**config.mk**
```make
export PLATFORM = asap7
export DESIGN_NAME = pipelined_prefix_adder
export DESIGN_NICKNAME = d
export VERILOG_FILES = /design/src/rtl/adder_pkg.sv /design/src/rtl/prefix_tree_gp.sv /design/src/rtl/pipelined_prefix_adder.sv
export SDC_FILE = /design/constraint.sdc
export NUM_CORES = 1
export LEC_CHECK = 0
export ABC_AREA = 1
export BUFFER_PORTS_ARGS = -buffer_cell BUFx2_ASAP7_75t_R
export CAP_MARGIN = 20
export CORE_ASPECT_RATIO = 0.5
export CORE_MARGIN = 1
export CORE_UTILIZATION = 55
export CORNER = BC
export DETAILED_ROUTE_END_ITERATION = 7
export GPL_TIMING_DRIVEN = 0
export MAX_ROUTING_LAYER = M5
export PLACE_DENSITY = 0.86
export SYNTH_ARGS = -nofsm -noshare
export SYNTH_HDL_FRONTEND = slang
export SYNTH_SLANG_ARGS = --single-unit
```
**constraint.sdc**
```tcl
# times in ps, capacitances in fF
create_clock -name clk -period 590 [get_ports clk]
set_clock_uncertainty 15 [all_clocks]
set_input_delay 29.5 -clock clk [delete_from_list [all_inputs] [get_ports clk]]
set_output_delay 29.5 -clock clk [all_outputs]
set_load 5 [all_outputs]
```
**src/rtl/adder_pkg.sv**
```systemverilog
// Shared types and helpers for the pipelined parallel-prefix adder.
// Holds the generate/propagate pair, default parameters and legality checks.
package adder_pkg;

    typedef struct packed {
        logic g;
        logic p;
    } gp_t;

    localparam int DEF_WIDTH  = 32;
    localparam int DEF_GROUP  = 4;
    localparam int DEF_STAGES = 2;
    localparam int DEF_TAG_W  = 4;

    function automatic bit stagesLegal(int stages);
        return (stages >= 1) && (stages <= 3);
    endfunction

    function automatic bit shapeLegal(int width, int group);
        int ng;
        if (width < 4 || width > 64 || (width & (width - 1)) != 0) return 1'b0;
        if (group < 1 || (width % group) != 0) return 1'b0;
        ng = width / group;
        return (ng >= 2) && ((ng & (ng - 1)) == 0);
    endfunction

    // hi is the more significant span; lo is the adjacent less significant span
    function automatic gp_t gpCombine(gp_t hi, gp_t lo);
        gp_t r;
        r.g = hi.g | (hi.p & lo.g);
        r.p = hi.p & lo.p;
        return r;
    endfunction

endpackage

```
**src/rtl/prefix_tree_gp.sv**
```systemverilog
// Recursive Sklansky prefix tree over group generate/propagate pairs.
// A register row is placed after level CUT_LEVEL (0 = on the inputs); negative means none.
module prefix_tree_gp
    import adder_pkg::*;
#(
    parameter int N         = 8,
    parameter int CUT_LEVEL = -1
) (
    input  logic        clk,
    input  logic        i_en,
    input  gp_t [N-1:0] i_gp,
    output gp_t [N-1:0] o_gp
);

    localparam int DEPTH = $clog2(N);

    gp_t [N-1:0] w_level;

    if (N == 1) begin : g_leaf
        assign w_level = i_gp;
    end else begin : g_node
        localparam int HALF = N / 2;

        gp_t [HALF-1:0] w_lo;
        gp_t [HALF-1:0] w_hi;

        prefix_tree_gp #(.N(HALF), .CUT_LEVEL(CUT_LEVEL)) u_lo (
            .clk  (clk),
            .i_en (i_en),
            .i_gp (i_gp[HALF-1:0]),
            .o_gp (w_lo)
        );

        prefix_tree_gp #(.N(HALF), .CUT_LEVEL(CUT_LEVEL)) u_hi (
            .clk  (clk),
            .i_en (i_en),
            .i_gp (i_gp[N-1:HALF]),
            .o_gp (w_hi)
        );

        // Every upper-half prefix absorbs the full lower-half span
        always_comb begin
            w_level[HALF-1:0] = w_lo;
            for (int i = 0; i < HALF; i++) begin
                w_level[HALF+i] = gpCombine(w_hi[i], w_lo[HALF-1]);
            end
        end
    end

    if (CUT_LEVEL == DEPTH) begin : g_cut
        gp_t [N-1:0] r_gp;

        always_ff @(posedge clk) begin
            if (i_en) r_gp <= w_level;
        end

        assign o_gp = r_gp;
    end else begin : g_comb
        logic w_unusedCtl;
        assign w_unusedCtl = clk ^ i_en;
        assign o_gp        = w_level;
    end

endmodule

```
**src/rtl/pipelined_prefix_adder.sv**
```systemverilog
// Elastic pipelined adder/subtractor: group g/p, prefix tree over groups, intra-group ripple.
// STAGES selects where register rows sit; each row carries a valid bit and stalls on backpressure.
module pipelined_prefix_adder
    import adder_pkg::*;
#(
    parameter int WIDTH  = DEF_WIDTH,
    parameter int GROUP  = DEF_GROUP,
    parameter int STAGES = DEF_STAGES,
    parameter int TAG_W  = DEF_TAG_W
) (
    input  logic             clk,
    input  logic             rst,
    input  logic             in_valid,
    output logic             in_ready,
    input  logic [WIDTH-1:0] a,
    input  logic [WIDTH-1:0] b,
    input  logic             cin,
    input  logic             sub,
    input  logic [TAG_W-1:0] in_tag,
    output logic             out_valid,
    input  logic             out_ready,
    output logic [WIDTH-1:0] sum,
    output logic             cout,
    output logic             ovf,
    output logic             zero,
    output logic [TAG_W-1:0] out_tag
);

    localparam int NG     = WIDTH / GROUP;
    localparam int LEVELS = $clog2(NG);
    localparam int CUT    = (STAGES == 1) ? -1 : (STAGES == 2) ? LEVELS / 2 : 0;

    if (!stagesLegal(STAGES) || !shapeLegal(WIDTH, GROUP)) begin : g_badParams
        $error("pipelined_prefix_adder: illegal WIDTH/GROUP/STAGES combination");
    end

    logic [STAGES-1:0] r_valid;
    logic [STAGES-1:0] w_adv;
    logic [STAGES:0]   w_validChain;

    // A stage moves when any stage from it to the output has a hole, or the consumer takes
    always_comb begin
        for (int k = 0; k < STAGES; k++) begin
            w_adv[k] = out_ready;
            for (int j = k; j < STAGES; j++) begin
                if (!r_valid[j]) w_adv[k] = 1'b1;
            end
        end
    end

    assign w_validChain = {r_valid, in_valid};
    assign in_ready     = w_adv[0] && !rst;
    assign out_valid    = r_valid[STAGES-1];

    always_ff @(posedge clk) begin
        if (rst) begin
            r_valid <= '0;
        end else begin
            for (int k = 0; k < STAGES; k++) begin
                if (w_adv[k]) r_valid[k] <= w_validChain[k];
            end
        end
    end

    logic [WIDTH-1:0] w_bEff;
    logic [WIDTH-1:0] w_p;
    logic [WIDTH-1:0] w_g;
    logic             w_c0;
    gp_t [NG-1:0]     w_grp;
    gp_t [NG-1:0]     w_pre;

    assign w_bEff = sub ? ~b : b;
    assign w_c0   = sub | cin;
    assign w_p    = a ^ w_bEff;
    assign w_g    = a & w_bEff;

    // Group 0 starts from the carry-in so every prefix g is directly a group carry-out
    always_comb begin : groupGp
        gp_t acc;
        gp_t bitGp;
        for (int j = 0; j < NG; j++) begin
            acc.g = (j == 0) ? w_c0 : 1'b0;
            acc.p = 1'b1;
            for (int i = 0; i < GROUP; i++) begin
                bitGp.g = w_g[j*GROUP+i];
                bitGp.p = w_p[j*GROUP+i];
                acc     = gpCombine(bitGp, acc);
            end
            w_grp[j] = acc;
        end
    end

    prefix_tree_gp #(.N(NG), .CUT_LEVEL(CUT)) u_tree (
        .clk  (clk),
        .i_en (w_adv[0]),
        .i_gp (w_grp),
        .o_gp (w_pre)
    );

    logic [NG-1:0] w_preG;
    logic [NG-1:0] w_unusedPreP;

    always_comb begin
        for (int j = 0; j < NG; j++) begin
            w_preG[j]       = w_pre[j].g;
            w_unusedPreP[j] = w_pre[j].p;
        end
    end

    logic [WIDTH-1:0] w_sP;
    logic [WIDTH-1:0] w_sG;
    logic             w_sAMsb;
    logic             w_sBMsb;
    logic             w_sC0;
    logic [TAG_W-1:0] w_sTag;

    if (STAGES == 1) begin : g_noFirstCut
        assign w_sP    = w_p;
        assign w_sG    = w_g;
        assign w_sAMsb = a[WIDTH-1];
        assign w_sBMsb = w_bEff[WIDTH-1];
        assign w_sC0   = w_c0;
        assign w_sTag  = in_tag;
    end else begin : g_firstCut
        logic [WIDTH-1:0] r_p;
        logic [WIDTH-1:0] r_g;
        logic             r_aMsb;
        logic             r_bMsb;
        logic             r_c0;
        logic [TAG_W-1:0] r_tag;

        // Side data rides alongside the tree's own register row
        always_ff @(posedge clk) begin
            if (w_adv[0]) begin
                r_p    <= w_p;
                r_g    <= w_g;
                r_aMsb <= a[WIDTH-1];
                r_bMsb <= w_bEff[WIDTH-1];
                r_c0   <= w_c0;
                r_tag  <= in_tag;
            end
        end

        assign w_sP    = r_p;
        assign w_sG    = r_g;
        assign w_sAMsb = r_aMsb;
        assign w_sBMsb = r_bMsb;
        assign w_sC0   = r_c0;
        assign w_sTag  = r_tag;
    end

    logic [WIDTH-1:0] w_rP;
    logic [WIDTH-1:0] w_rG;
    logic             w_rAMsb;
    logic             w_rBMsb;
    logic             w_rC0;
    logic [TAG_W-1:0] w_rTag;
    logic [NG-1:0]    w_rPreG;

    if (STAGES == 3) begin : g_treeCut
        logic [WIDTH-1:0] r_p;
        logic [WIDTH-1:0] r_g;
        logic             r_aMsb;
        logic             r_bMsb;
        logic             r_c0;
        logic [TAG_W-1:0] r_tag;
        logic [NG-1:0]    r_preG;

        always_ff @(posedge clk) begin
            if (w_adv[1]) begin
                r_p    <= w_sP;
                r_g    <= w_sG;
                r_aMsb <= w_sAMsb;
                r_bMsb <= w_sBMsb;
                r_c0   <= w_sC0;
                r_tag  <= w_sTag;
                r_preG <= w_preG;
            end
        end

        assign w_rP    = r_p;
        assign w_rG    = r_g;
        assign w_rAMsb = r_aMsb;
        assign w_rBMsb = r_bMsb;
        assign w_rC0   = r_c0;
        assign w_rTag  = r_tag;
        assign w_rPreG = r_preG;
    end else begin : g_noTreeCut
        assign w_rP    = w_sP;
        assign w_rG    = w_sG;
        assign w_rAMsb = w_sAMsb;
        assign w_rBMsb = w_sBMsb;
        assign w_rC0   = w_sC0;
        assign w_rTag  = w_sTag;
        assign w_rPreG = w_preG;
    end

    logic [NG-1:0]    w_grpCin;
    logic [WIDTH-1:0] w_rSum;

    assign w_grpCin = {w_rPreG[NG-2:0], w_rC0};

    always_comb begin : ripple
        logic c;
        w_rSum = '0;
        for (int j = 0; j < NG; j++) begin
            c = w_grpCin[j];
            for (int i = 0; i < GROUP; i++) begin
                w_rSum[j*GROUP+i] = w_rP[j*GROUP+i] ^ c;
                c = w_rG[j*GROUP+i] | (w_rP[j*GROUP+i] & c);
            end
        end
    end

    always_ff @(posedge clk) begin
        if (rst) begin
            sum     <= '0;
            cout    <= 1'b0;
            ovf     <= 1'b0;
            zero    <= 1'b0;
            out_tag <= '0;
        end else if (w_adv[STAGES-1]) begin
            sum     <= w_rSum;
            cout    <= w_rPreG[NG-1];
            ovf     <= (w_rAMsb == w_rBMsb) && (w_rSum[WIDTH-1] != w_rAMsb);
            zero    <= ~|w_rSum;
            out_tag <= w_rTag;
        end
    end

endmodule

```
== Yosys cells after proc, flatten, opt, wreduce, memory -nomap -nowiden ==
Index checks and enable logic that the tools add are counted.

* Mux-type cells: 4
* Bitwise gates (word level): 184
* Equal/unequal tests: 2
* Reduce and logical (&&, ||, !) cells: 5

{| class="wikitable"
|+ Operators with widths
! cell !! number
|-
| bitwise AND 1 bit || 87
|-
| OR 1 bit || 62
|-
| bitwise AND 32 bit || 1
|-
| 2-to-1 mux 32 bit || 1
|-
| inverter 32 bit || 1
|-
| OR reduction 32 bit || 1
|-
| bitwise XOR 1 bit || 32
|-
| bitwise XOR 32 bit || 1
|-
| 2-to-1 mux 1 bit || 3
|-
| logical AND 1 bit || 2
|-
| logical NOT 1 bit || 2
|-
| == test 1 bit || 1
|-
| inequality test 1 bit || 1
|}

* Logic and storage cells: 222
* Bits in registers: 125
* Output and inout bits: 41
* Bits of input ports: 74

== Depth between registers and ports, before layout ==
Gate-level depths: netlist of the first run.

* Word-level depth: 13
* Gate-level depth with buffers: 11
* Gate-level depth less buffers: 10

== Modules after synthesis ==
From an unflattened synthesis of the first run, not the netlist that was laid out.

* Cells, all modules: 767
* Area, all modules: 98.298 µm²

{| class="wikitable"
|+ By module, submodules not included
! module !! times used !! area each (µm²) !! cells an instance !! seq. area each (µm²)
|-
| pipelined_prefix_adder || 1 || 84.477 || 643 || 30.326
|-
| prefix_tree_gp at u_tree.g_node.u_hi.g_node.u_hi ... || 4 || 2.639 || 21 || 1.166
|-
| prefix_tree_gp at u_tree.g_node.u_hi.g_node.u_hi.g_node.u_hi ... || 8 || 0.146 || 2 || 0.000
|-
| prefix_tree_gp at u_tree || 1 || 1.050 || 12 || 0.000
|-
| prefix_tree_gp at u_tree.g_node.u_hi ... || 2 || 0.525 || 6 || 0.000
|}

== Least setup slack after synthesis of the first run ==
Ideal clock, no wire load.

* Path kind: register to register
* From: register u_tree.g_node.u_lo.g_node.u_lo.g_cut.r_gp, in the netlist u_tree.g_node.u_lo.g_node.u_lo.o_gp[3]
* To: register ovf
* Cell stages (with the launch flop): 11
* Arrival time: 191.2 ps
* Clock period less this slack: 221.1 ps
* Required time: 560.1 ps
* Setup time: 14.9 ps
* Slack: 368.9 ps
* Path buffers: 1
* Cell sequence: DFFHQNx1 BUFx6f OAI21x1 AOI21x1 OAI21x1 AOI21x1 OAI21x1 XOR2x2 AO21x1 AO21x1 AND2x4

* Longest elaborated chain between the ends: 13

{| class="wikitable"
|+ Ends and longest elaborated chain
! what !! RTL line !! source
|-
| from (decl) || prefix_tree_gp.sv:51 || <nowiki>gp_t [N-1:0] r_gp;</nowiki>
|-
| from (signal assigned) || prefix_tree_gp.sv:54 || <nowiki>if (i_en) r_gp <= w_level;</nowiki>
|-
| bitwise AND 1 bit || adder_pkg.sv:30 || <nowiki>r.g = hi.g | (hi.p & lo.g);</nowiki>
|-
| OR 1 bit || adder_pkg.sv:30 ||
|-
| bitwise AND 1 bit || adder_pkg.sv:30 ||
|-
| OR 1 bit || adder_pkg.sv:30 ||
|-
| bitwise AND 1 bit || pipelined_prefix_adder.sv:210 || <nowiki>c = w_rG[j*GROUP+i] | (w_rP[j*GROUP+i] & c);</nowiki>
|-
| OR 1 bit || pipelined_prefix_adder.sv:210 ||
|-
| bitwise AND 1 bit || pipelined_prefix_adder.sv:210 ||
|-
| OR 1 bit || pipelined_prefix_adder.sv:210 ||
|-
| bitwise AND 1 bit || pipelined_prefix_adder.sv:210 ||
|-
| OR 1 bit || pipelined_prefix_adder.sv:210 ||
|-
| bitwise XOR 1 bit || pipelined_prefix_adder.sv:209 || <nowiki>w_rSum[j*GROUP+i] = w_rP[j*GROUP+i] ^ c;</nowiki>
|-
| inequality test 1 bit || pipelined_prefix_adder.sv:225 || <nowiki>ovf <= (w_rAMsb == w_rBMsb) && (w_rSum[WIDTH-1] != w_rAMsb);</nowiki>
|-
| logical AND 1 bit || pipelined_prefix_adder.sv:225 ||
|-
| to (signal assigned) || pipelined_prefix_adder.sv:225 ||
|-
| to (decl) || pipelined_prefix_adder.sv:24 || <nowiki>output logic ovf,</nowiki>
|}

Every way passes these cells.
A chain may end at the register's enable or synchronous reset.

== Worst setup path after layout of the first run ==
* From: register r_valid[0]
* To: output in_ready

* Longest elaborated chain between the ends: 3

{| class="wikitable"
|+ Ends and longest elaborated chain
! what !! RTL line !! source
|-
| from (decl) || pipelined_prefix_adder.sv:37 || <nowiki>logic [STAGES-1:0] r_valid;</nowiki>
|-
| from (signal, indexed assignment) || pipelined_prefix_adder.sv:60 || <nowiki>if (w_adv[k]) r_valid[k] <= w_validChain[k];</nowiki>
|-
| 2-to-1 mux 1 bit (2 in series) || pipelined_prefix_adder.sv:46 || <nowiki>if (!r_valid[j]) w_adv[k] = 1'b1;</nowiki>
|-
| logical AND 1 bit || pipelined_prefix_adder.sv:52 || <nowiki>assign in_ready = w_adv[0] && !rst;</nowiki>
|-
| to (decl) || pipelined_prefix_adder.sv:14 || <nowiki>output logic in_ready,</nowiki>
|}

Every way passes these cells.

==> impl_metrics.csv, run 1 <==
group,metric,value,unit
run_status,outcome,"finished with violations",
run_status,failed_checks,"negative hold slack",
cells_and_area,antennaDiodeCount,0,
timing,min_period,264,ps
cts,clk_latency,63,ps
cells_and_area,mostFrequentLayoutCells,"BUFx2 (256), DFFHQNx1 (118), INVx1 (98)",
grt,grt_pass1_vias,6842,
die,io_pins,115,
pwr,ir_worst_vdd,3280,uV
grt,grt_busiest_layer,"M2",
die,fp.dieW,20.3,um
timing,finalMaxSlewViolations,0,
grt,grt_pass1_wl,3.45,mm
cts,clock-sinks,118,
logic_synthesis,ys_seq_elements,118,
logic_synthesis,synth_top_area_cell,"DFFHQNx1",
logic_synthesis,ys.flop_type,"DFFHQNx1",
die,die_area,226,um2
logic_synthesis,yosys_warnings,1,
drt,wl_per_cell,2.21,um
worst_setup_path,start_kind,"register",
cells_and_area,seq_area,34.4,um2
drt,drc,0,
logic_synthesis,yosysUniqueCellTypes,29,
timing,fin_ws,326,ps
timing,holdWs,-1.16,ps
pwr,powerDensity,9850,mW/mm2
worst_setup_path,crit_type,"reg2out",
cells_and_area,area_growth,26.3,%
drt,m2_length,821,um
grt,overflow,0,
place,place_hpwl,1.59,mm
cells_and_area,nets,1016,
logic_synthesis,async_reset_ff_frac,0,
job,maxCapViolations,0,
worst_setup_path,critPathMaxFanout,10,
place,dp_worst_setup_slack,352,ps
die,die_y,11.1,um
timing,worstMarginPinSlew,53.0,ps
logic_synthesis,syn_nets,772,
drt,m4WireLength,332,um
drt,wl_m3,1.00,mm
cts,cts_buffer_depth,2,
cells_and_area,multi_input_area,50.5,um2
drt,drt_iter0_drc,143,
die,core_area,163,um2
logic_synthesis,synth_top_area_frac,0.374,
drt,final_antenna_net_count,0,
cts,numCtsBuffers,17,
drt,wl,2.25,mm
die,start_util,0.566,
grt,track_usage,0.161,
min_path,hold_path.class,"in2reg",
timing,fmax,3790,MHz
place,portBuffers,112,
cts,h-tree-depth,4,
grt,use_m4,0.0398,
logic_synthesis,synth.top_cells.by_area,"DFFHQNx1 (37%), XOR2x2 (12%), OA21x2 (6.7%)",
worst_setup_path,crit_required,546,ps
worst_setup_path,cp.arrival,219,ps
cts,clkTransAtPathRegs,11,ps
cts,cts_tree,"built",
place,gp_congestion,0.630,
drt,drtPass1Iterations,7,
logic_synthesis,netlist_instances,698,
cts,clock-root-buffer,"BUFx4",
logic_synthesis,syn_area,92.1,um2
pwr,p_leak,73.8,nW
logic_synthesis,postSynthAreaPerCell,0.132,um2
timing,max_slew_margin,0.834,
grt,grtUsagem3,0.240,
cts,cts_resized,0,
cells_and_area,fill_cells,726,
grt,grt_start_max_net_pins,17,
cells_and_area,drive_above_1_share,0.483,
timing,finalHoldViolCount,1,
cts,postCtsSetupBuffers,0,
timing,fin_tns_setup,0,ps
timing,setup_violations,0,
grt,use_m2,0.286,
pwr,power,0.00115,W
drt,via_count,7249,
worst_setup_path,end_kind,"primary output",
timing,period_share,0.447,
drt,viasPerCell,7.11,
die,rows,33,
timing,rsz0062_at_grt,"no",
cells_and_area,final_common_cell,"BUFx2",
logic_synthesis,ys_seq_area_frac,0.374,
worst max-delay path: stages (launching register included):
cell	delay, ps
DFFHQNx1	34
INVx1	23
AND2x2	30
BUFx2	30
NOR2x1	12
BUFx2	21
Yosys cell counts (12+ instances only):
cell type / n
DFFHQNx1: 118
NOR2x1: 32
OAI21x1: 32
AO21x1: 61
BUFx2: 29
XNOR2x2: 18
OA21x2: 60
AND2x2: 12
AOI21x1: 48
NAND2x1: 43
XOR2x2: 68
INVx1: 98
AND3x1: 34
per-stage QoR:
step | instance area [um2] | util | instances
CTS | 116 | 0.714 | 1018
global placement | 102 | 0.628 | 876
floorplan | 92.1 | - | 698
finish | 116 | 0.715 | 1020
detailed placement | 102 | 0.628 | 876
global route | 116 | 0.715 | 1020
sequential cells by signal (all words and copies together) (netlist names), 2 cells and up:
register and count:
u_tree.g_node.u_lo.g_node.u_lo.o_gp 2, g_firstCut.r_p 32, g_firstCut.r_g 24, u_tree.g_node.u_lo.g_node.u_hi.o_gp 4, r_valid 2, out_tag 4, u_tree.g_node.u_hi.g_node.u_hi.o_gp 4, sum 32
u_tree.g_node.u_hi.g_node.u_lo.o_gp 4, g_firstCut.r_tag 4
report_power, final:
group          total (W)  leakage, nW  switching (W)  internal, W
registers       0.000392         18.4      0.0000277     0.000364
clock network   0.000401         5.58       0.000128     0.000273
logic           0.000353         49.8       0.000181     0.000172
timing repair:
item                                    in CTS  in global routing
hold buffers                               111                  2
endpoints found under the hold margin       87                  2
endpoints found under the setup margin       0                  0
area by class of cell:
| class | count | share of cell area |
|---|---|---|
| flip-flops and latches | 118 | 0.296 |
| inverters | 98 | 0.0369 |
| plain buffers | 35 | 0.0247 |
| well taps | 66 | 0.0165 |
| clock inverters | 3 | 0.00188 |
| repair buffers | 225 | 0.141 |
| clock buffers | 28 | 0.0490 |
| multi-input cells | 447 | 0.434 |
routing by layer:
metal	vias to the layer above	part of all wire
M7	-	0
M5	0	0.041
M4	116	0.15
M2	3777	0.36
M3	619	0.45
M6	0	0
M1	2737	-
worst paths after layout:
kind / start / to / slack (ps) / cells after the start
max reg2reg: r_valid[1] / g_firstCut.r_g[20] / 345 / 7
min reg2reg: u_tree.g_node.u_hi.g_node.u_lo.o_gp[0] / u_tree.g_node.u_hi.g_node.u_lo.o_gp[0] / 21 / 1
max: r_valid[0] / in_ready / 326 / 5
min: sub / g_firstCut.r_p[13] / -1 / 4
logic make-up after synthesis:
kind of cell,share of synthesized area
xor+xnor,0.161
buf+inv,0.0778
simple gates,0.138
flops,0.374
fa+ha+maj,0.00570
compound gates,0.243
No activity file was read; power rests on OpenSTA's default activity.
==> run 2: changes to the inputs <==
--- a/config.mk
+++ b/config.mk
@@ -10,12 +10,12 @@
 export CAP_MARGIN = 20
 export CORE_ASPECT_RATIO = 0.5
 export CORE_MARGIN = 1
-export CORE_UTILIZATION = 55
+export CORE_UTILIZATION = 52
 export CORNER = BC
 export DETAILED_ROUTE_END_ITERATION = 7
 export GPL_TIMING_DRIVEN = 0
 export MAX_ROUTING_LAYER = M5
-export PLACE_DENSITY = 0.86
+export PLACE_DENSITY = 0.85
 export SYNTH_ARGS = -nofsm -noshare
 export SYNTH_HDL_FRONTEND = slang
 export SYNTH_SLANG_ARGS = --single-unit
==> constraint.sdc (replaced) <==
# times in ps, capacitances in fF
create_clock -name clk -period 240 [get_ports clk]
set_clock_uncertainty 15 [all_clocks]
set_input_delay 12 -clock clk [delete_from_list [all_inputs] [get_ports clk]]
set_output_delay 12 -clock clk [all_outputs]
set_load 5 [all_outputs]
==> impl_metrics.csv, run 2 (synthesized netlist as in run 1, its figures left out) <==
group,metric,value,unit
timing,finalMaxSlewViolations,0,
drt,final_antenna_net_count,0,
timing,holdWs,-2.87,ps
die,die_area,238,um2
run_status,failed_checks,"negative hold slack, negative setup slack",
drt,drt_iter0_drc,201,
die,io_pins,115,
cts,cts_buffer_depth,2,
pwr,power,0.00291,W
grt,overflow,0,
grt,grt_pass1_wl,3.80,mm
worst_setup_path,end_kind,"register",
pwr,ir_worst_vdd,8680,uV
worst_setup_path,worstReg2RegStart,"u_tree.g_node.u_lo.g_node.u_lo.o_gp[3]",
cts,clock-root-buffer,"BUFx4",
worst_setup_path,reg2reg_depth,10,
cts,numCtsBuffers,17,
worst_setup_path,crit_required,277,ps
grt,use_m4,0.0508,
cts,clk_latency,63,ps
cells_and_area,mostFrequentLayoutCells,"BUFx2 (391), DFFHQNx1 (118), INVx1 (96)",
grt,track_usage,0.165,
timing,max_slew_margin,0.824,
cells_and_area,area_growth,37.2,%
timing,fin_tns_setup,-4.33,ps
grt,grt_busiest_layer,"M2",
grt,grt_start_max_net_pins,17,
cts,h-tree-depth,4,
cells_and_area,antennaDiodeCount,0,
timing,min_period,244,ps
die,core_area,173,um2
cts,clkTransAtPathRegs,12,ps
pwr,powerDensity,23000,mW/mm2
die,fp.dieW,20.8,um
min_path,worstHoldStart,"sub",
worst_setup_path,cp.arrival,282,ps
worst_setup_path,r2r_end,"ovf",
timing,worstMarginPinSlew,56.3,ps
min_path,holdPathEnd,"g_firstCut.r_g[13]",
pwr,p_leak,80.1,nW
cts,cts_tree,"built",
grt,use_m2,0.283,
timing,setup_violations,1,
timing,fmax,4090,MHz
timing,rsz0062_at_grt,"yes",
place,portBuffers,112,
timing,fin_ws,-4.33,ps
job,maxCapViolations,0,
drt,m4WireLength,454,um
cells_and_area,drive_above_1_share,0.550,
drt,m2_length,929,um
timing,finalHoldViolCount,3,
timing,period_share,1.02,
worst_setup_path,crit_type,"reg2reg",
drt,via_count,8446,
worst_setup_path,critPathMaxFanout,5,
place,gp_congestion,0.641,
place,place_hpwl,1.60,mm
drt,wl_per_cell,2.49,um
min_path,hold_path.class,"in2reg",
drt,wl_m3,1.37,mm
cells_and_area,fill_cells,624,
worst_setup_path,start_kind,"register",
worst_setup_path,rrSetupSlack,-4,ps
drt,drtPass1Iterations,4,
drt,drc,0,
grt,grt_pass1_vias,7285,
die,start_util,0.534,
die,die_y,11.4,um
die,rows,34,
grt,grtUsagem3,0.251,
min_path,holdPathStages,6,
cts,clock-sinks,118,
drt,wl,2.89,mm
cells_and_area,nets,1155,
cells_and_area,top_regs,"g_firstCut.r_p: 32 flops, sum: 32 flops, g_firstCut.r_g: 24 flops",
drt,viasPerCell,7.28,
run_status,outcome,"finished with violations",
cells_and_area,final_common_cell,"BUFx2",
==> run 2: worst max path at each step <==
stage / cells past startpoint / from / slack (ps) / end
4_1_cts: 7 / r_valid[0] / 3 / g_firstCut.r_g[22]
5_1_grt: 10 / u_tree.g_node.u_lo.g_node.u_lo.o_gp[3] / -9 / ovf
3_3_place_gp: 10 / u_tree.g_node.u_lo.g_node.u_lo.o_gp[3] / 2 / ovf
2_1_floorplan: 10 / u_tree.g_node.u_lo.g_node.u_lo.o_gp[3] / 19 / ovf
6_report: 10 / u_tree.g_node.u_lo.g_node.u_lo.o_gp[3] / -4 / ovf
3_5_place_dp: 10 / u_tree.g_node.u_lo.g_node.u_lo.o_gp[3] / 0.7 / ovf
==> run 2: cell type report <==
type	instances	area (um2)	share of cell area
Buffer	35	2.89	0.0229
Sequential cell	118	34.4	0.272
Clock inverter	4	0.292	0.00231
Multi-Input combinational cell	447	50.5	0.400
Inverter	98	4.32	0.0342
Timing Repair Buffer	364	26.6	0.210
Clock buffer	26	5.37	0.0425
Tap cell	68	1.98	0.0157
==> run 2: repair_timing <==
action / in CTS / in global routing
resized for setup: 1 / 2
hold buffers: 182 / 68
pin swaps: 0 / 1
setup endpoints to repair: 1 / 35
hold endpoints to repair: 100 / 45
cloned: 0 / 0
setup buffers: 0 / 2
==> run 2: critical path, stage by stage, from the launching register on <==
cell and delay [ps]:
DFFHQNx1 39, BUFx6f 17, OAI21x1 24, AOI21x1 18, OAI21x1 16, AOI21x1 13
OAI21x1 16, XOR2x2 31, AO21x1 13, AO21x1 16, AND2x4 14
==> run 2: where the power goes <==
group	internal [W]	leakage (nW)	total, W	switching (W)
Clock	0.000630	5.31	0.000960	0.000330
Combinational	0.000488	56.4	0.000982	0.000494
Sequential	0.000896	18.4	0.000969	0.0000729
Total	0.00201	80.1	0.00291	0.000897
==> run 2: routing by layer <==
layer	vias up	part of all wire
M1	3015	-
M2	4350	0.32
M7	-	0
M4	162	0.16
M6	0	0
M5	0	0.045
M3	919	0.48
==> run 2: per-stage QoR <==
step	worst slack [ps]	util	cell area, um2	hold slack [ps]	std cells
after floorplan	18.9	-	92.1	0.577	698
after global placement	2.38	0.593	102	13.2	878
after detailed placement	0.669	0.593	102	12.7	878
after CTS	2.82	0.702	121	-17.3	1090
after global routing	-8.85	0.732	126	-0.0389	1160
final	-4.33	0.732	126	-2.87	1160
